Note: the PDK is modified. The flow below ran on ASAP7 with modified .lib files, in which the cells' delays, pin capacitances and power were randomly rescaled. The results are therefore not those of the original ASAP7. The other PDK files (.lef, .gds, wire RC) are unchanged.

$ cat config.mk
export PLATFORM = asap7
export DESIGN_NAME = gray_unpack
export DESIGN_NICKNAME = d
export VERILOG_FILES = /design/src/rtl/gray_unpack.sv
export SDC_FILE = /design/constraint.sdc
export NUM_CORES = 1
export LEC_CHECK = 0
export BUFFER_PORTS_ARGS = -buffer_cell BUFx2_ASAP7_75t_R
export CORE_MARGIN = 1
export CORE_UTILIZATION = 43
export CORNER = TC
export CTS_BUF_LIST = BUFx4_ASAP7_75t_R
export CTS_CLUSTER_DIAMETER = 50
export DETAILED_ROUTE_END_ITERATION = 7
export PLACE_DENSITY = 0.75
export SYNTH_ARGS = -nofsm -noshare
export SYNTH_HDL_FRONTEND = slang
export SYNTH_SLANG_ARGS = --single-unit
export TC_NLDM_LIB_FILES = /design/modified/asap7sc7p5t_AO_RVT_TT_nldm_211120.lib /design/modified/asap7sc7p5t_INVBUF_RVT_TT_nldm_220122.lib /design/modified/asap7sc7p5t_OA_RVT_TT_nldm_211120.lib /design/modified/asap7sc7p5t_SIMPLE_RVT_TT_nldm_211120.lib /design/modified/asap7sc7p5t_SEQ_RVT_TT_nldm_220123.lib
export TNS_END_PERCENT = 10
$ cat constraint.sdc
# times in ps, capacitances in fF
create_clock -name clk -period 285 [get_ports clk]
set_clock_uncertainty 15 [all_clocks]
set_input_delay 28.5 -clock clk [delete_from_list [all_inputs] [get_ports clk]]
set_output_delay 28.5 -clock clk [all_outputs]
set_load 2 [all_outputs]
$ cat src/rtl/gray_unpack.sv
// Receive-side unpacker: takes one 32-bit word of four Gray-coded bytes and
// emits them one at a time as binary bytes, flagging the last byte of each word.
module gray_unpack #(
  parameter bit MSB_FIRST = 1'b1
) (
  input  logic        clk,
  input  logic        rst_n,
  input  logic [31:0] in_word,
  input  logic        in_valid,
  output logic        in_ready,
  output logic [7:0]  out_byte,
  output logic        out_valid,
  input  logic        out_ready,
  output logic        out_last,
  output logic [15:0] word_cnt
);

  // Handshake rule on both ports: a beat moves on a rising edge only when
  // valid and ready are both high; valid never drops and data never changes
  // while the beat is waiting for ready.

  typedef enum logic {
    IDLE  = 1'b0,
    SHIFT = 1'b1
  } state_t;

  state_t      state_q, state_d;
  logic [1:0]  idx_q, idx_d;
  logic [31:0] hold_q, hold_d;
  logic [15:0] word_cnt_q, word_cnt_d;

  logic       accept;
  logic       xfer;
  logic [1:0] lane;
  logic [7:0] gray_sel;

  function automatic logic [7:0] gray2bin(input logic [7:0] g);
    logic [7:0] b;
    b[7] = g[7];
    for (int i = 6; i >= 0; i--) begin
      b[i] = b[i+1] ^ g[i];
    end
    return b;
  endfunction

  always_comb begin
    out_valid = (state_q == SHIFT);
    out_last  = out_valid & (idx_q == 2'd3);
    xfer      = out_valid & out_ready;
    // The only combinational input-to-output path: a new word may be taken
    // in the same cycle the last byte of the current word leaves.
    in_ready  = rst_n & ((state_q == IDLE) | (xfer & (idx_q == 2'd3)));
    accept    = in_valid & in_ready;

    lane      = MSB_FIRST ? ~idx_q : idx_q;
    gray_sel  = hold_q[{lane, 3'b000} +: 8];
    out_byte  = gray2bin(gray_sel);
    word_cnt  = word_cnt_q;
  end

  always_comb begin
    state_d    = state_q;
    idx_d      = idx_q;
    hold_d     = hold_q;
    word_cnt_d = word_cnt_q;
    case (state_q)
      IDLE: begin
        if (accept) begin
          hold_d  = in_word;
          idx_d   = 2'd0;
          state_d = SHIFT;
        end
      end
      SHIFT: begin
        if (xfer) begin
          if (idx_q != 2'd3) begin
            idx_d = idx_q + 2'd1;
          end else begin
            word_cnt_d = word_cnt_q + 16'd1;
            if (accept) begin
              hold_d = in_word;
              idx_d  = 2'd0;
            end else begin
              state_d = IDLE;
            end
          end
        end
      end
      default: state_d = IDLE;
    endcase
  end

  always_ff @(posedge clk) begin
    if (!rst_n) begin
      state_q    <= IDLE;
      idx_q      <= 2'd0;
      hold_q     <= 32'd0;
      word_cnt_q <= 16'd0;
    end else begin
      state_q    <= state_d;
      idx_q      <= idx_d;
      hold_q     <= hold_d;
      word_cnt_q <= word_cnt_d;
    end
  end

endmodule

$ cat asap7_excerpts/config.mk
# From asap7/config.mk (excerpt)
# A value set with ?= is a default, which the design's own settings replace.
export DONT_USE_CELLS          = *x1p*_ASAP7* *xp*_ASAP7*
export DONT_USE_CELLS          += SDF* ICG*
export IO_PLACER_H             ?= M4
export IO_PLACER_V             ?= M5
export MIN_ROUTING_LAYER       ?= M2
export MIN_CLK_ROUTING_LAYER   ?= M4
export MAX_ROUTING_LAYER       ?= M7
$ cat asap7_excerpts/tech.lef
# From asap7/lef/asap7_tech_1x_201209.lef (excerpt)
LAYER M2
  TYPE ROUTING ;
  DIRECTION HORIZONTAL ;
  WIDTH 0.018 ;
  PITCH 0.045 0.036 ;
END M2
LAYER M3
  TYPE ROUTING ;
  DIRECTION VERTICAL ;
  PITCH 0.036 ;
  WIDTH 0.018 ;
END M3
LAYER M4
  TYPE ROUTING ;
  DIRECTION HORIZONTAL ;
  PITCH 0.048 ;
  WIDTH 0.024 ;
END M4
LAYER M5
  TYPE ROUTING ;
  DIRECTION VERTICAL ;
  PITCH 0.048 ;
  WIDTH 0.024 ;
END M5
LAYER M6
  TYPE ROUTING ;
  DIRECTION HORIZONTAL ;
  PITCH 0.064 ;
  WIDTH 0.032 ;
END M6
LAYER M7
  TYPE ROUTING ;
  DIRECTION VERTICAL ;
  PITCH 0.064 ;
  WIDTH 0.032 ;
  TYPE ROUTING ;
  DIRECTION VERTICAL ;
END M7
# From asap7/lef/asap7sc7p5t_28_R_1x_220121a.lef (excerpt)
SITE asap7sc7p5t
  CLASS CORE ;
  SIZE 0.054 BY 0.270 ;
END asap7sc7p5t
$ cat asap7_excerpts/setRC.tcl
# From asap7/setRC.tcl (excerpt)
# kohm/um and fF/um, for estimates until the routed wires are extracted.
set_layer_rc -layer M2 -resistance 4.62311E-02 -capacitance 1.84542E-01
set_layer_rc -layer M3 -resistance 3.63251E-02 -capacitance 1.53955E-01
set_layer_rc -layer M4 -resistance 2.03083E-02 -capacitance 1.89434E-01
set_layer_rc -layer M5 -resistance 1.93005E-02 -capacitance 1.71593E-01
set_layer_rc -layer M6 -resistance 1.18619E-02 -capacitance 1.76146E-01
set_layer_rc -layer M7 -resistance 1.25311E-02 -capacitance 1.47030E-01
set_wire_rc -signal -resistance 3.23151E-02 -capacitance 1.73323E-01
set_wire_rc -clock -resistance 5.13971E-02 -capacitance 1.44549E-01
$ cat asap7_excerpts/modified/cells.lib
/* Modified .lib (not the original ASAP7 values) */
/* An excerpt, not the whole library; the values are the modified ones that the flow read. Cells:
   for some kinds of gate, the type with the most instances after synthesis of run 1. It also covers
   part of the worst setup path after synthesis of run 1. Delay tables are given for some arcs of
   that path, cut to the rows and columns near its slews and loads. Where several tables fit an
   arc's edges, the slowest sets its delay; tables that set no delay on this path are left out. The
   other tables are samples, cut to their first index points. Units and nominal conditions, the same
   in each file, are given once. Everything else is left out. */
/* /design/modified/asap7sc7p5t_AO_RVT_TT_nldm_211120.lib (modified) */
library (asap7sc7p5t_AO_RVT_TT_nldm_211120) {
  delay_model : table_lookup;
  capacitive_load_unit (1,ff);
  leakage_power_unit : "1pW";
  time_unit : "1ps";
  voltage_unit : "1V";
  nom_voltage : 0.7;
  lu_table_template (delay_template_7x7_x1) {
    variable_1 : input_net_transition;
    variable_2 : total_output_net_capacitance;
  }
  power_lut_template (power_template_7x7_x1) {
    variable_1 : input_transition_time;
    variable_2 : total_output_net_capacitance;
  }
  cell (AO21x1_ASAP7_75t_R) {
    area : 0.08748;
    leakage_power () {
      value : 59.4532;
    }
    pin (Y) {
      direction : output;
      function : "(A1 * A2) + (B)";
      internal_power () {
        related_pin : "B";
        when : "(!A1 * !A2)";
        rise_power (power_template_7x7_x1) {
          index_1 ("5, 10, 20");
          index_2 ("0.72, 1.44");
          values ( \
            "0.107136, 0.111434", \
            "0.102727, 0.106781", \
            "0.0984062, 0.101823" \
          );
        }
      }
    }
    pin (A1) {
      direction : input;
      capacitance : 0.517103;
    }
    pin (A2) {
      direction : input;
      capacitance : 0.530119;
    }
    pin (B) {
      direction : input;
      capacitance : 0.530785;
    }
  }
  cell (AO21x2_ASAP7_75t_R) {
    area : 0.10206;
    pin (Y) {
      direction : output;
      function : "(A1 * A2) + (B)";
      timing () {
        related_pin : "B";
        timing_sense : positive_unate;
        timing_type : combinational;
        when : "(!A1 * A2)";
        cell_fall (delay_template_7x7_x1) {
          index_1 ("5, 10, 20");
          index_2 ("1.44, 2.88, 5.76");
          values ( \
            "21.5642, 24.5257, 29.4169", \
            "22.6351, 25.5955, 30.4851", \
            "24.811, 27.7919, 32.6835" \
          );
        }
      }
    }
    pin (A1) {
      direction : input;
      capacitance : 0.517395;
    }
    pin (A2) {
      direction : input;
      capacitance : 0.531774;
    }
    pin (B) {
      direction : input;
      capacitance : 0.532375;
    }
  }
}
/* /design/modified/asap7sc7p5t_INVBUF_RVT_TT_nldm_220122.lib (modified) */
library (asap7sc7p5t_INVBUF_RVT_TT_nldm_211120) {
  lu_table_template (delay_template_7x7_x1) {
    variable_1 : input_net_transition;
    variable_2 : total_output_net_capacitance;
  }
  cell (BUFx2_ASAP7_75t_R) {
    area : 0.0729;
    leakage_power () {
      value : 99.591;
    }
    pin (Y) {
      direction : output;
      function : "A";
      timing () {
        related_pin : "A";
        timing_sense : positive_unate;
        timing_type : combinational;
        cell_rise (delay_template_7x7_x1) {
          index_1 ("5, 10");
          index_2 ("1.44, 2.88, 5.76");
          values ( \
            "11.1404, 13.3216, 17.252", \
            "12.3098, 14.4451, 18.4476" \
          );
        }
      }
    }
    pin (A) {
      direction : input;
      capacitance : 0.454137;
    }
  }
  cell (INVx1_ASAP7_75t_R) {
    area : 0.04374;
    leakage_power () {
      value : 35.2996;
    }
    pin (Y) {
      direction : output;
      function : "!A";
    }
    pin (A) {
      direction : input;
      capacitance : 0.539337;
    }
  }
  cell (INVx2_ASAP7_75t_R) {
    area : 0.05832;
    pin (Y) {
      direction : output;
      function : "!A";
      timing () {
        related_pin : "A";
        timing_sense : negative_unate;
        timing_type : combinational;
        cell_fall (delay_template_7x7_x1) {
          index_1 ("10, 20, 40, 80");
          index_2 ("1.44, 2.88, 5.76");
          values ( \
            "6.79805, 9.15061, 13.4936", \
            "8.92343, 12.069, 16.8392", \
            "11.7178, 16.0655, 22.5353", \
            "15.2886, 21.3027, 30.3557" \
          );
        }
      }
    }
    pin (A) {
      direction : input;
      capacitance : 1.03774;
    }
  }
}
/* /design/modified/asap7sc7p5t_OA_RVT_TT_nldm_211120.lib (modified) */
library (asap7sc7p5t_OA_RVT_TT_nldm_211120) {
  lu_table_template (delay_template_7x7_x1) {
    variable_1 : input_net_transition;
    variable_2 : total_output_net_capacitance;
  }
  cell (OA211x2_ASAP7_75t_R) {
    area : 0.11664;
    leakage_power () {
      value : 96.6521;
    }
    pin (Y) {
      direction : output;
      function : "(A1 * B * C) + (A2 * B * C)";
      timing () {
        related_pin : "C";
        timing_sense : positive_unate;
        timing_type : combinational;
        when : "(A1 * A2 * B)";
        cell_fall (delay_template_7x7_x1) {
          index_1 ("10, 20");
          index_2 ("1.44, 2.88");
          values ( \
            "35.1696, 38.881", \
            "38.3146, 42.0221" \
          );
        }
      }
    }
    pin (A1) {
      direction : input;
      capacitance : 0.351426;
    }
    pin (A2) {
      direction : input;
      capacitance : 0.372174;
    }
    pin (B) {
      direction : input;
      capacitance : 0.283545;
    }
    pin (C) {
      direction : input;
      capacitance : 0.291207;
    }
  }
}
/* /design/modified/asap7sc7p5t_SIMPLE_RVT_TT_nldm_211120.lib (modified) */
library (asap7sc7p5t_SIMPLE_RVT_TT_nldm_211120) {
  lu_table_template (delay_template_7x7_x1) {
    variable_1 : input_net_transition;
    variable_2 : total_output_net_capacitance;
  }
  power_lut_template (power_template_7x7_x1) {
    variable_1 : input_transition_time;
    variable_2 : total_output_net_capacitance;
  }
  cell (AND3x1_ASAP7_75t_R) {
    area : 0.08748;
    leakage_power () {
      value : 90.684;
    }
    pin (Y) {
      direction : output;
      function : "(A * B * C)";
      timing () {
        related_pin : "A";
        timing_sense : positive_unate;
        timing_type : combinational;
        cell_rise (delay_template_7x7_x1) {
          index_1 ("5, 10, 20");
          index_2 ("0.72, 1.44");
          values ( \
            "14.018, 16.4388", \
            "14.8474, 17.2984", \
            "16.6817, 19.0622" \
          );
        }
      }
      internal_power () {
        related_pin : "C";
        rise_power (power_template_7x7_x1) {
          index_1 ("5, 10, 20");
          index_2 ("0.72, 1.44, 2.88");
          values ( \
            "0.0740353, 0.0772649, 0.080736", \
            "0.0716008, 0.0746823, 0.0781743", \
            "0.0680116, 0.0708074, 0.072542" \
          );
        }
      }
    }
    pin (A) {
      direction : input;
      capacitance : 0.418726;
    }
    pin (B) {
      direction : input;
      capacitance : 0.392641;
    }
    pin (C) {
      direction : input;
      capacitance : 0.392126;
    }
  }
  cell (NAND2x1_ASAP7_75t_R) {
    area : 0.08748;
    leakage_power () {
      value : 70.2513;
    }
    pin (Y) {
      direction : output;
      function : "(!A) + (!B)";
      timing () {
        related_pin : "A";
        timing_sense : negative_unate;
        timing_type : combinational;
        cell_rise (delay_template_7x7_x1) {
          index_1 ("5, 10, 20");
          index_2 ("0.72, 1.44, 2.88");
          values ( \
            "8.30168, 10.673, 15.2982", \
            "9.674, 12.1232, 16.733", \
            "12.6006, 15.0036, 19.6705" \
          );
        }
      }
    }
    pin (A) {
      direction : input;
      capacitance : 0.712932;
    }
    pin (B) {
      direction : input;
      capacitance : 0.713038;
    }
  }
  cell (NOR2x1_ASAP7_75t_R) {
    area : 0.08748;
    leakage_power () {
      value : 57.444;
    }
    pin (Y) {
      direction : output;
      function : "(!A * !B)";
      timing () {
        related_pin : "A";
        timing_sense : negative_unate;
        timing_type : combinational;
        cell_rise (delay_template_7x7_x1) {
          index_1 ("5, 10, 20");
          index_2 ("0.72, 1.44");
          values ( \
            "6.17244, 8.03836", \
            "7.17242, 9.05307", \
            "8.76012, 10.8528" \
          );
        }
      }
    }
    pin (A) {
      direction : input;
      capacitance : 0.831129;
    }
    pin (B) {
      direction : input;
      capacitance : 0.844259;
    }
  }
  cell (OR3x1_ASAP7_75t_R) {
    area : 0.08748;
    leakage_power () {
      value : 67.1748;
    }
    pin (Y) {
      direction : output;
      function : "(A) + (B) + (C)";
      timing () {
        related_pin : "A";
        timing_sense : positive_unate;
        timing_type : combinational;
        cell_rise (delay_template_7x7_x1) {
          index_1 ("5, 10, 20");
          index_2 ("0.72, 1.44");
          values ( \
            "9.71243, 11.9464", \
            "10.9357, 13.1655", \
            "13.0344, 15.2696" \
          );
        }
      }
    }
    pin (A) {
      direction : input;
      capacitance : 0.479122;
    }
    pin (B) {
      direction : input;
      capacitance : 0.44798;
    }
    pin (C) {
      direction : input;
      capacitance : 0.448212;
    }
  }
  cell (XNOR2x2_ASAP7_75t_R) {
    area : 0.16038;
    leakage_power () {
      value : 193.96;
    }
    pin (Y) {
      direction : output;
      function : "(A * B) + (!A * !B)";
      timing () {
        related_pin : "A";
        timing_sense : negative_unate;
        timing_type : combinational;
        when : "!B";
        cell_fall (delay_template_7x7_x1) {
          index_1 ("20, 40");
          index_2 ("5.76, 11.52");
          values ( \
            "51.4486, 62.4343", \
            "56.4492, 67.4197" \
          );
        }
      }
    }
    pin (A) {
      direction : input;
      capacitance : 0.807304;
    }
    pin (B) {
      direction : input;
      capacitance : 0.780489;
    }
  }
  cell (XOR2x1_ASAP7_75t_R) {
    area : 0.17496;
    pin (Y) {
      direction : output;
      function : "(A * !B) + (!A * B)";
      timing () {
        related_pin : "A";
        timing_sense : positive_unate;
        timing_type : combinational;
        when : "!B";
        cell_fall (delay_template_7x7_x1) {
          index_1 ("10, 20, 40");
          index_2 ("1.44, 2.88");
          values ( \
            "27.8809, 31.4638", \
            "30.6276, 34.1958", \
            "35.6206, 39.2601" \
          );
        }
      }
    }
    pin (A) {
      direction : input;
      capacitance : 1.26077;
    }
    pin (B) {
      direction : input;
      capacitance : 1.26374;
    }
  }
  cell (XOR2x2_ASAP7_75t_R) {
    area : 0.16038;
    pin (Y) {
      direction : output;
      function : "(A * !B) + (!A * B)";
      timing () {
        related_pin : "A";
        timing_sense : negative_unate;
        timing_type : combinational;
        when : "B";
        cell_rise (delay_template_7x7_x1) {
          index_1 ("10, 20");
          index_2 ("1.44, 2.88, 5.76");
          values ( \
            "36.164, 40.2352, 47.2132", \
            "39.6479, 43.6757, 50.6417" \
          );
        }
      }
    }
    pin (A) {
      direction : input;
      capacitance : 0.764295;
    }
    pin (B) {
      direction : input;
      capacitance : 0.806786;
    }
  }
}
/* /design/modified/asap7sc7p5t_SEQ_RVT_TT_nldm_220123.lib (modified) */
library (asap7sc7p5t_SEQ_RVT_TT_nldm_220123) {
  lu_table_template (delay_template_7x7) {
    variable_1 : input_net_transition;
    variable_2 : total_output_net_capacitance;
  }
  power_lut_template (passive_power_template_7x1) {
    variable_1 : input_transition_time;
  }
  cell (DFFHQNx1_ASAP7_75t_R) {
    area : 0.2916;
    leakage_power () {
      value : 110.274;
    }
    pin (QN) {
      direction : output;
      function : "IQN";
      timing () {
        related_pin : "CLK";
        timing_sense : non_unate;
        timing_type : rising_edge;
        cell_rise (delay_template_7x7) {
          index_1 ("5, 10, 20");
          index_2 ("0.72, 1.44, 2.88");
          values ( \
            "30.0068, 33.1254, 38.2047", \
            "31.1112, 34.2334, 39.3138", \
            "33.1965, 36.3196, 41.3994" \
          );
        }
      }
    }
    pin (CLK) {
      direction : input;
      capacitance : 0.32282;
      internal_power () {
        when : "(!D * !QN)";
        fall_power (passive_power_template_7x1) {
          index_1 ("5, 10, 20");
          values ( \
            "0.464808, 0.462028, 0.45725" \
          );
        }
      }
    }
    pin (D) {
      direction : input;
      capacitance : 0.379999;
    }
    ff (IQN,IQNN) {
      clocked_on : "CLK";
      next_state : "!D";
    }
  }
}
(results with the modified .lib)
# Cells and area after synthesis of run 1, for the excerpt's cell types
[synth_cells_by_type]
columns = ["cell", "count", "area_um2"]
rows = [
  ["INVx1", 53, 2.318],
  ["DFFHQNx1", 51, 14.872],
  ["AO21x1", 45, 3.937],
  ["AND3x1", 43, 3.762],
  ["BUFx2", 29, 2.114],
  ["NAND2x1", 17, 1.487],
  ["OA211x2", 12, 1.400],
  ["XNOR2x2", 11, 1.764],
  ["NOR2x1", 9, 0.787],
  ["OR3x1", 8, 0.700],
  ["XOR2x2", 3, 0.481],
  ["XOR2x1", 1, 0.175],
  ["AO21x2", 1, 0.102],
  ["INVx2", 1, 0.058],
  ["types not in the excerpt (10)", 29, 3.208],
  ["all cells", 313, 37.164],
]

# Worst setup path after synthesis of run 1, arc by arc
# No wires, ideal clock.
[synth_launch]
path_kind = "reg-to-output"
launch_clock_arrival_ps = 0.0
[synth_path_arcs]
columns = ["cell", "pins", "edge_in_out", "in_slew_ps", "fanout", "output_load_fF", "arc_delay_ps"]
rows = [
  ["DFFHQNx1", "CLK -> QN", "rise -> rise", 0.0, 4, 2.49, 35.7],
  ["INVx2", "A -> Y", "rise -> fall", 21.7, 10, 3.05, 12.7],
  ["OA211x2", "C -> Y", "fall -> fall", 13.9, 1, 0.53, 34.1],
  ["AO21x2", "B -> Y", "fall -> fall", 11.4, 2, 2.76, 25.7],
  ["XOR2x2", "A -> Y", "fall -> rise", 13.4, 3, 3.61, 43.2],
  ["XNOR2x2", "A -> Y", "rise -> fall", 23.4, 5, 7.03, 54.7],
  ["XOR2x1", "A -> Y", "fall -> fall", 32.4, 1, 2.00, 35.1],
]
[synth_path_end]
t_arrival_ps = 241.1
t_required_ps = 241.5
path_slack_ps = 0.4

(results with the modified .lib)
==> key figures, run 1 <==
STA
  – WHS: 3.56 ps
  – Post-Route Setup TNS: -135 ps
  – Final setup vio count: 5
  – Fin crit period: 319 ps
  – Final setup margin: -34.1 ps
  – Final Max Slew Viols: 0
  – Fmax: 3130 MHz
  – Final Hold Vio Count: 0
  – Slew Limit Headroom: 76.8%
  – Worst slew pin tran: 74.2 ps
  – RSZ-0062 raised after global routing: true
  – Tcrit/Tclk final: 112%

Clocking
  – Clock Tree Buf Depth: 2
  – Clk sink count: 51
  – Worst-skew pair later-pin latency: 35 ps
  – CTS tree: built
  – H-Tree Depth: 2
  – Clk root buf: BUFx4
  – Reg clk slew, reported paths: ~15 ps
  – CTS buffer count: 5

Yosys
  – Area share of the largest cell type after synthesis: between 40% and 50%
  – FF+latch count, synth: 51
  – Synth unique cells: 24
  – Asr flop ratio synth: 0%
  – Post-synth design cell area: 37.2 µm²
  – Avg Cell Area, Syn: 0.119 µm²
  – Seq/Total Area, Yosys: 40.0%
  – Cells after Synth: 313
  – Syn nets: 349
  – Post-synth top flop: DFFHQNx1
  – Commonest cells in the synthesized netlist: 53 x INVx1, 51 x DFFHQNx1, 45 x AO21x1
  – Most frequent cell after synthesis: INVx1
  – Ranking of synthesized cells by area: DFFHQNx1 40%, AO21x1 11%, AND3x1 10%, INVx1 6.2%, BUFx2 5.7%
  – Synth area leader: DFFHQNx1
  – Synth warn: 1

Hold path
  – Worst min path class: in2reg

Critical path
  – Worst r2r src: idx_q[1]$_SDFFE_PN0P_
  – Critical path endpoint category: output port
  – Worst R2R Path Depth: 7
  – Critical Path Start: idx_q[0]$_SDFFE_PN0P_
  – Worst reg-to-reg setup slack: 35 ps
  – Worst Setup EP: out_byte[2]
  – Critical path startpoint category: flip-flop
  – CP Class: reg2out
  – Worst EP required: approximately 240 ps
  – Crit-path max FO: 11
  – Critical Path AT: 276 ps
  – Reg-to-Reg End: word_cnt[13]$_SDFFE_PN0P_

Layout
  – Area occupied by multi-input gates: approximately 18 µm²
  – Fillers: 484
  – Share of cells above drive strength 1: 39.1%
  – Cell Count, Final, Fillers Out: 467
  – ANT cells: 0
  – Post-layout net count: approximately 430
  – Reg area: 14.9 µm²
  – Area delta synth->final: 23.4%
  – Final instance area: 45.9 µm²

Flow run
  – Max-cap violations: 0

Routing
  – DRC viols: 0
  – M4 Wirelength: 54 µm
  – M2 wire length: 286 µm
  – Post-route ant nets: 0
  – WL final: 698 µm
  – DR WL M3: 312 µm
  – Wire length per cell: 1.49 µm
  – Vias/cell: approximately 5.9
  – Pre-antenna DRT Iters: 3
  – Routed via count: about 2800
  – Initial drt markers: 98

Floorplanning
  – Die width: 11.3 µm
  – Placeable Area: 84.8 µm²
  – Starting Density: 43.8%
  – Num rows: 34
  – Die area: 128 µm²
  – Die Ht: 11.3 µm
  – # IOs: 63

Pwr
  – Combinational group share of total power: roughly 26%
  – Internal: 0.255 mW
  – Leakage: 28.1 nW
  – Clock Power Share: about 22%
  – Switch share: between 20% and 30%
  – Net switching power: 0.105 mW
  – PwrDens: around 7900 nW/µm²
  – Share of power burned in registers: about half
  – Peak supply drop: just under 2 mV

Place
  – Placer Congestion: between 0.5 and 0.6
  – Post-Place Cell Area: ~42 µm²
  – I/O Buffers: between 60 and 70
  – DP Wirelength: around 480 µm
  – Dpl cells: approximately 420

Global routing
  – First-pass GRT wire length: 1160 µm
  – Number of global-route vias before repair: 2684
  – Overflow left after global routing: 0
  – Largest net degree at the start of global routing: 52
  – Global-route usage over all layers: 6.90%

Outcome
  – Status: finished, violations left
  – Failing checks: setup timing
[cell usage in the layout (no fill, tap or decap), drive strengths merged]
master,netlist,final
BUF,30,113
INV,54,57
DFFHQN,51,51
AO21,46,46
AND3,43,43
NAND2,17,17
XNOR2,14,14
OA211,12,12
NOR2,9,9
OR3,8,8
AND2,7,7
OR4,5,5
OAI21,5,5
OA21,4,4
XOR2,4,4
OR2,1,1
OR5,1,1
AOI21,1,1
AND4,1,1
[through the flow]
step           power [mW]  util (%)  setup slack (ps)
2_1_floorplan       0.254         -             0.351
3_3_place_gp        0.277      50.1              3.04
3_5_place_dp        0.278      50.1             0.201
4_1_cts             0.363      54.0             -36.7
5_1_grt             0.373      54.1             -42.1
6_report            0.361      54.1             -34.1
[final cells by class]
cell class | instances | area share [%]
clock buffer | 5 | 1.11
inverter | 54 | 5.18
clock inverter | 3 | 0.477
sequential | 51 | 32.4
timing repair buffer | 108 | 18.0
multi-input combinational | 178 | 38.5
tap | 68 | 4.32
[sequential cells by signal (all words and copies together), names as in the netlist]
| name | cells |
|---|---|
| out_valid | 1 |
| idx_q | 2 |
| word_cnt | 16 |
| hold_q | 32 |
[routing by layer]
metal | track usage [%] | up-vias | part of all wire [%]
M5 | 3.08 | 0 | 6.4
M4 | 2.20 | 41 | 7.7
M7 | 0 | - | 0
M2 | 15.6 | 1426 | 41
M3 | 13.0 | 137 | 45
M6 | 0 | 0 | 0
M1 | - | 1164 | -
[cells by family after synthesis]
logic type / synth area share (%)
simple gates: 22.0
buf+inv: 12.5
compound gates: 17.6
flops: 40.0
xor+xnor: 7.92
[worst min path at each step]
stage | start | endpoint | cells past startpoint | slack (ps)
after detailed placement | word_cnt[9]$_SDFFE_PN0P_ | word_cnt[9]$_SDFFE_PN0P_ | 2 | 27
after CTS | in_valid | out_valid$_SDFF_PN0_ | 2 | 3
final | in_valid | out_valid$_SDFF_PN0_ | 2 | 4
after global routing | in_word[21] | hold_q[21]$_SDFFE_PN0P_ | 3 | 2
after global placement | word_cnt[9]$_SDFFE_PN0P_ | word_cnt[9]$_SDFFE_PN0P_ | 2 | 27
after floorplan | in_word[0] | hold_q[0]$_SDFFE_PN0P_ | 1 | 22
[worst max-delay path, stage by stage, from the launching register on]
cell and delay, ps:
DFFHQNx1 36, BUFx6f 14, NAND2x1 6, OA211x2 30, AO21x2 23, XOR2x2 36, XNOR2x2 50, XOR2x1 31
BUFx3 14
[what timing repair did]
| action | CTS | global route |
|---|---|---|
| setup endpoints to repair | 6 | 6 |
| setup buffers | 2 | 1 |
| pin swaps | 2 | 3 |
| gates resized for setup | 2 | 1 |
| hold endpoints to repair | 32 | 0 |
| hold buffers | 32 | 0 |
[power by group through the flow]
stage | logic (mW) | registers, mW | clock network [mW]
floorplan | 0.0623 | 0.192 | 0
global placement | 0.0848 | 0.192 | 0
detailed placement | 0.0858 | 0.192 | 0
CTS | 0.0927 | 0.187 | 0.0834
global route | 0.0988 | 0.187 | 0.0873
finish | 0.0930 | 0.187 | 0.0807
(Power assumes the default switching activity.)
==> run 2, diff against run 1 <==
--- a/config.mk
+++ b/config.mk
@@ -5,6 +5,7 @@
 export SDC_FILE = /design/constraint.sdc
 export NUM_CORES = 1
 export LEC_CHECK = 0
+export ABC_AREA = 1
 export BUFFER_PORTS_ARGS = -buffer_cell BUFx2_ASAP7_75t_R
 export CORE_MARGIN = 1
 export CORE_UTILIZATION = 43
@@ -12,7 +13,7 @@
 export CTS_BUF_LIST = BUFx4_ASAP7_75t_R
 export CTS_CLUSTER_DIAMETER = 50
 export DETAILED_ROUTE_END_ITERATION = 7
-export PLACE_DENSITY = 0.75
+export PLACE_DENSITY = 0.74
 export SYNTH_ARGS = -nofsm -noshare
 export SYNTH_HDL_FRONTEND = slang
 export SYNTH_SLANG_ARGS = --single-unit
(results with the modified .lib)
==> run 2 against run 1 <==
Net effect: the run still ends with setup timing unresolved; sequential power barely moved; critical path depth rose by 9; fmax rose by 7.0%; total power rose by 12%; critical path type unchanged; critical endpoint is now out_byte[0]; largest cell class unchanged; largest power group unchanged.
==> key figures, run 2 <==
STA
  – Worst slew pin tran: 107 ps
  – Tcrit/Tclk final: 105%
  – Final setup margin: -13.2 ps
  – Fin crit period: 298 ps
  – Final Hold Vio Count: 0
  – RSZ-0062 raised after global routing: true
  – Final setup vio count: 2
  – Final Max Slew Viols: 0
  – Slew Limit Headroom: 66.6%
  – Fmax: 3350 MHz
  – Post-Route Setup TNS: -16.2 ps

Clocking
  – Clk sink count: 51
  – Clock Tree Buf Depth: 2
  – Clk root buf: BUFx4
  – Worst-skew pair later-pin latency: 37 ps
  – CTS buffer count: 5
  – Reg clk slew, reported paths: 18 ps
  – CTS tree: built
  – H-Tree Depth: 2

Critical path
  – Critical path endpoint category: output port
  – Critical path startpoint category: flip-flop
  – Crit-path max FO: 7
  – Worst EP required: 242 ps
  – CP Class: reg2out
  – Critical Path AT: roughly 250 ps

Place
  – Placer Congestion: 0.536
  – Dpl ws: ~27 ps
  – DP Wirelength: 581 µm
  – Post-Place Cell Area: 46.6 µm²
  – I/O Buffers: 62

Layout
  – Register bank with the most flops: hold_q
  – ANT cells: 0
  – Share of cells above drive strength 1: between 40% and 50%
  – Fillers: 528
  – Core Util, Final: 51.3%
  – Post-layout net count: 466
  – Area occupied by multi-input gates: 21.9 µm²
  – Reg area: between 10 and 15 µm²
  – Area delta synth->final: 16.3%
  – Final instance area: slightly above 50 µm²
  – Commonest non-fill, non-tap cell in the layout: BUFx2
  – Largest register FFs: 32
  – Commonest non-fill, non-tap cells in the layout: 93 x BUFx2, 61 x INVx1, 51 x DFFHQNx1, 32 x AO32x1, 31 x NOR2x1

Outcome
  – Status: finished, violations left
  – Failing checks: setup timing

Floorplanning
  – Starting Density: 44.1%
  – Die area: between 100 and 150 µm²
  – Die Ht: 12.2 µm
  – Placeable Area: 101 µm²
  – Die width: 12.2 µm
  – Num rows: 37
  – # IOs: 63

Routing
  – WL final: 809 µm
  – Post-route ant nets: 0
  – Vias/cell: 6.08
  – Wire length per cell: ~1.6 µm
  – Routed via count: 3071
  – Pre-antenna DRT Iters: 3
  – Initial drt markers: 60
  – DRC viols: 0

Pwr
  – Combinational group share of total power: 31.8%
  – Net switching power: 0.138 mW
  – Share of power burned in registers: between 40% and 50%
  – PwrDens: a little under 8000 nW/µm²
  – Total power: 0.402 mW
  – Switch share: 34.4%
  – Peak supply drop: 3.53 mV
  – Internal: 0.264 mW
  – Clock Power Share: 21.4%
  – Leakage: between 20 and 30 nW

Global routing
  – Number of global-route vias before repair: 3091
  – Global-route usage over all layers: 6.84%
  – First-pass GRT wire length: 1340 µm
  – Overflow left after global routing: 0
  – Largest net degree at the start of global routing: 35

Yosys
  – Synth area leader: DFFHQNx1
  – Synth unique cells: 28
  – Cells after Synth: 372
  – Syn nets: between 400 and 500
  – Asr flop ratio synth: 0%
  – Seq/Total Area, Yosys: 33.3%
  – Area share of the largest cell type after synthesis: between 30% and 40%
  – Ranking of synthesized cells by area: DFFHQNx1 33%, BUFx2 9.6%, AO32x1 8.3%, NOR2x1 6.3%, NOR3x1 6.1%
  – FF+latch count, synth: 51
  – Most frequent cell after synthesis: INVx1
  – Avg Cell Area, Syn: around 0.12 µm²
  – Commonest cells in the synthesized netlist: 61 x INVx1, 59 x BUFx2, 51 x DFFHQNx1
  – Post-synth design cell area: 44.7 µm²
  – Synth warn: 1
  – Post-synth top flop: DFFHQNx1

Flow run
  – Max-cap violations: 0

Hold path
  – Worst min path class: in2reg
run 2: cell families after synthesis:
group | synth area share [%]
AOI/OAI and AO/OA | 16.7
buffers and inverters | 18.7
and+or+nand+nor | 31.3
DFF | 33.3
run 2: through the flow:
step,std cells,hold slack [ps]
finish,505,4.85
global route,505,1.65
CTS,500,3.56
detailed placement,450,22.1
global placement,450,21.2
floorplan,372,19.9
run 2: power groups by stage:
stage	clock network [mW]	logic, mW	registers [mW]
3_3_place_gp	0	0.104	0.193
6_report	0.0862	0.128	0.188
4_1_cts	0.0891	0.122	0.188
2_1_floorplan	0	0.0941	0.192
3_5_place_dp	0	0.106	0.193
5_1_grt	0.0945	0.135	0.188
run 2: metal layers:
layer  global-route usage [%]  routed length, µm
M2                       13.9                294
M3                       13.9                412
M4                       3.31                 71
M5                       2.24                 32
M6                          0                  0
M7                          0                  0
run 2: path summary, 6_finish.rpt:
check	from	end	slack (ps)	depth (start not counted)
max	idx_q[0]$_SDFFE_PN0P_	out_byte[0]	-13	17
min	in_word[4]	hold_q[4]$_SDFFE_PN0P_	5	3
max reg2reg	idx_q[0]$_SDFFE_PN0P_	hold_q[5]$_SDFFE_PN0P_	51	9
min reg2reg	word_cnt[11]$_SDFFE_PN0P_	word_cnt[11]$_SDFFE_PN0P_	22	1
run 2: layout make-up:
| cell class | count | area share [%] |
|---|---|---|
| multi-input cells | 191 | 42.1 |
| repair buffers | 115 | 17.3 |
| flip-flops and latches | 51 | 28.6 |
| clock inverters | 3 | 0.925 |
| clock buffers | 5 | 0.981 |
| well taps | 74 | 4.15 |
| inverters | 66 | 5.89 |
run 2: what timing repair did:
action | in CTS | in global routing
gates resized for setup | 15 | 1
hold buffers | 33 | 0
setup endpoints to repair | 2 | 3
setup buffers | 8 | 5
pin swaps | 8 | 4
gates cloned | 1 | 0
hold endpoints to repair | 44 | 0
run 2: worst max-delay path, stage by stage (launching register included):
cell	delay (ps)
DFFHQNx1	45
BUFx6f	17
INVx8	8
NOR2x2	6
NOR2x1	9
NOR2x2	8
NOR2x2	11
NOR2x2	10
BUFx3	12
NOR2x1	6
NOR3x1	10
NOR3x1	14
NOR3x2	13
NOR2x2	11
NOR2x2	7
NOR3x1	10
NOR2x2	7
BUFx6f	10
==> run 3, diff against run 2 <==
--- a/config.mk
+++ b/config.mk
@@ -14,6 +14,7 @@
 export CTS_CLUSTER_DIAMETER = 50
 export DETAILED_ROUTE_END_ITERATION = 7
 export PLACE_DENSITY = 0.74
+export REMOVE_ABC_BUFFERS = 1
 export SYNTH_ARGS = -nofsm -noshare
 export SYNTH_HDL_FRONTEND = slang
 export SYNTH_SLANG_ARGS = --single-unit
(results with the modified .lib)
==> run 3 against run 2 <==
Net effect: the run still ends with setup timing unresolved; clock-buffer cell count is the same; design area shrank 1.8%; combinational power shrank 3%; flip-flop and latch count is the same; largest power group unchanged; critical path depth shrank 2; non-clock buffer count shrank 8; sequential power is essentially flat; cell count shrank 1.8%; highest routed layer unchanged.
==> key figures, run 3 (synthesized netlist as in run 2, its figures left out) <==
Clocking
  – Worst-skew pair later-pin latency: roughly 35 ps
  – Clk root buf: BUFx4
  – Clk sink count: 51
  – H-Tree Depth: 2
  – Clock Tree Buf Depth: 2
  – CTS buffer count: 5
  – CTS tree: built
  – Reg clk slew, reported paths: between 15 and 20 ps

Layout
  – Post-layout net count: 458
  – ANT cells: 0
  – Share of cells above drive strength 1: slightly above 40%
  – Commonest non-fill, non-tap cells in the layout: 91 x BUFx2, 61 x INVx1, 51 x DFFHQNx1, 32 x AO32x1, 29 x NOR2x1
  – Fillers: 537
  – Area delta synth->final: 14.2%
  – Largest register FFs: 32
  – Register bank with the most flops: hold_q
  – Commonest non-fill, non-tap cell in the layout: BUFx2

Place
  – Placer Congestion: 0.533
  – I/O Buffers: 62
  – DP Wirelength: between 500 and 600 µm
  – Dpl ws: 24.6 ps

Routing
  – Routed via count: 3007
  – Vias/cell: a little over 6
  – Post-route ant nets: 0
  – Pre-antenna DRT Iters: 3
  – DRC viols: 0
  – Wire length per cell: ~1.6 µm
  – WL final: 786 µm
  – Initial drt markers: 83

Flow run
  – Max-cap violations: 0

Pwr
  – Total power: between 0.3 and 0.4 mW
  – PwrDens: roughly 7600 nW/µm²
  – Switch share: between 30 and 40%
  – Internal: 0.259 mW
  – Combinational group share of total power: 31.7%
  – Leakage: ~28 nW
  – Net switching power: 0.130 mW
  – Peak supply drop: 3.13 mV
  – Clock Power Share: around a fifth
  – Share of power burned in registers: 48.3%

Critical path
  – Most used cell, CP: NOR2x2
  – Worst reg-to-reg setup slack: 68 ps
  – CP Cell Sequence: BUFx10 > AND2x2 > NOR3x1 > NOR2x1 > NOR2x2 > NOR2x2 > NOR2x2 > NOR3x1 > NOR3x1 > NOR3x2 > NOR2x2 > NOR2x1 > NOR3x1 > NOR2x2 > BUFx6f
  – Critical path startpoint category: flip-flop
  – Crit-path max FO: 7
  – Critical Path Start: idx_q[0]$_SDFFE_PN0P_
  – Worst r2r src: idx_q[0]$_SDFFE_PN0P_
  – Critical Path AT: about 250 ps
  – Critical path endpoint category: output port
  – Buf/Inv on CP: 2
  – Worst R2R Path Depth: 7
  – Crit path max-delay cell type: DFFHQNx1
  – Worst Setup EP: out_byte[0]
  – Crit. path cell count: 15
  – Crit path largest cell delay: between 40 and 50 ps
  – CP Class: reg2out
  – Reg-to-Reg End: hold_q[8]$_SDFFE_PN0P_
  – Cell family with most CP delay: simple AND/OR/NAND/NOR gates
  – Worst EP required: approximately 240 ps

STA
  – Tcrit/Tclk final: 104%
  – Final setup margin: -11.3 ps
  – Final setup vio count: 2
  – RSZ-0062 raised after global routing: true
  – Final Max Slew Viols: 0
  – Post-Route Setup TNS: -13.4 ps
  – Slew Limit Headroom: 65.4%
  – Fmax: 3380 MHz
  – Final Hold Vio Count: 0
  – Fin crit period: 296 ps
  – Worst slew pin tran: 111 ps

Floorplanning
  – Die Ht: 12.2 µm
  – # IOs: between 60 and 70
  – Die area: 149 µm²
  – Placeable Area: between 100 and 150 µm²
  – Num rows: 37
  – Die width: roughly 12 µm
  – Starting Density: 44.1%

Global routing
  – First-pass GRT wire length: 1280 µm
  – Largest net degree at the start of global routing: 35
  – Global-route usage over all layers: under 10%
  – Overflow left after global routing: 0
  – Number of global-route vias before repair: 2990

Outcome
  – Failing checks: setup timing
  – Status: finished, violations left

Hold path
  – Worst min path class: in2reg
  – Hold depth: 2
-- run 3: metrics by stage --
step	instance area [µm²]	hold WS [ps]	instances	util, %
floorplan	39.4	14.1	308	-
global placement	46.5	21.2	448	45.9
detailed placement	46.5	22.9	448	45.9
CTS	49.6	0.685	487	48.9
global route	51.0	0.125	496	50.3
finish	51.0	0.301	496	50.3
-- run 3: cell type report --
class	count	area [µm²]	area share (%)
clock inverters	2	0.146	0.286
well taps	74	2.16	4.23
clock buffers	5	0.510	1.00
multi-input cells	191	21.9	42.9
repair buffers	107	8.38	16.4
flip-flops and latches	51	14.9	29.1
inverters	66	3.06	6.00
-- run 3: how the worst min path moves through the flow --
| stage | startpoint | to |
|---|---|---|
| 4_1_cts | rst_n | word_cnt[10]$_SDFFE_PN0P_ |
| 2_1_floorplan | rst_n | word_cnt[12]$_SDFFE_PN0P_ |
| 5_1_grt | rst_n | word_cnt[10]$_SDFFE_PN0P_ |
| 3_5_place_dp | word_cnt[11]$_SDFFE_PN0P_ | word_cnt[11]$_SDFFE_PN0P_ |
| 6_report | rst_n | word_cnt[15]$_SDFFE_PN0P_ |
| 3_3_place_gp | word_cnt[11]$_SDFFE_PN0P_ | word_cnt[11]$_SDFFE_PN0P_ |
-- run 3: routing by layer --
layer	track usage, %	part of all wire, %	vias up	wire length (µm)
M6	0	0	0	0
M7	0	0	-	0
M3	12.8	49	130	382
M2	13.8	38	1585	298
M1	-	-	1261	-
M5	2.27	4.2	0	33
M4	2.81	9.2	31	72
-- run 3: timing repair --
item,in CTS,in global routing
gates resized for setup,1,13
pin swaps,0,7
hold buffers,32,0
setup buffers,0,7
gates cloned,0,2
hold endpoints to repair,32,0
endpoints found under the setup margin,2,3
-- run 3: power by group through the flow --
stage | Combinational (mW) | Clock (mW) | Sequential, mW
final | 0.124 | 0.0777 | 0.188
after global routing | 0.131 | 0.0861 | 0.189
after CTS | 0.112 | 0.0806 | 0.188
after detailed placement | 0.106 | 0 | 0.193
after global placement | 0.104 | 0 | 0.193
after floorplan | 0.0768 | 0 | 0.196
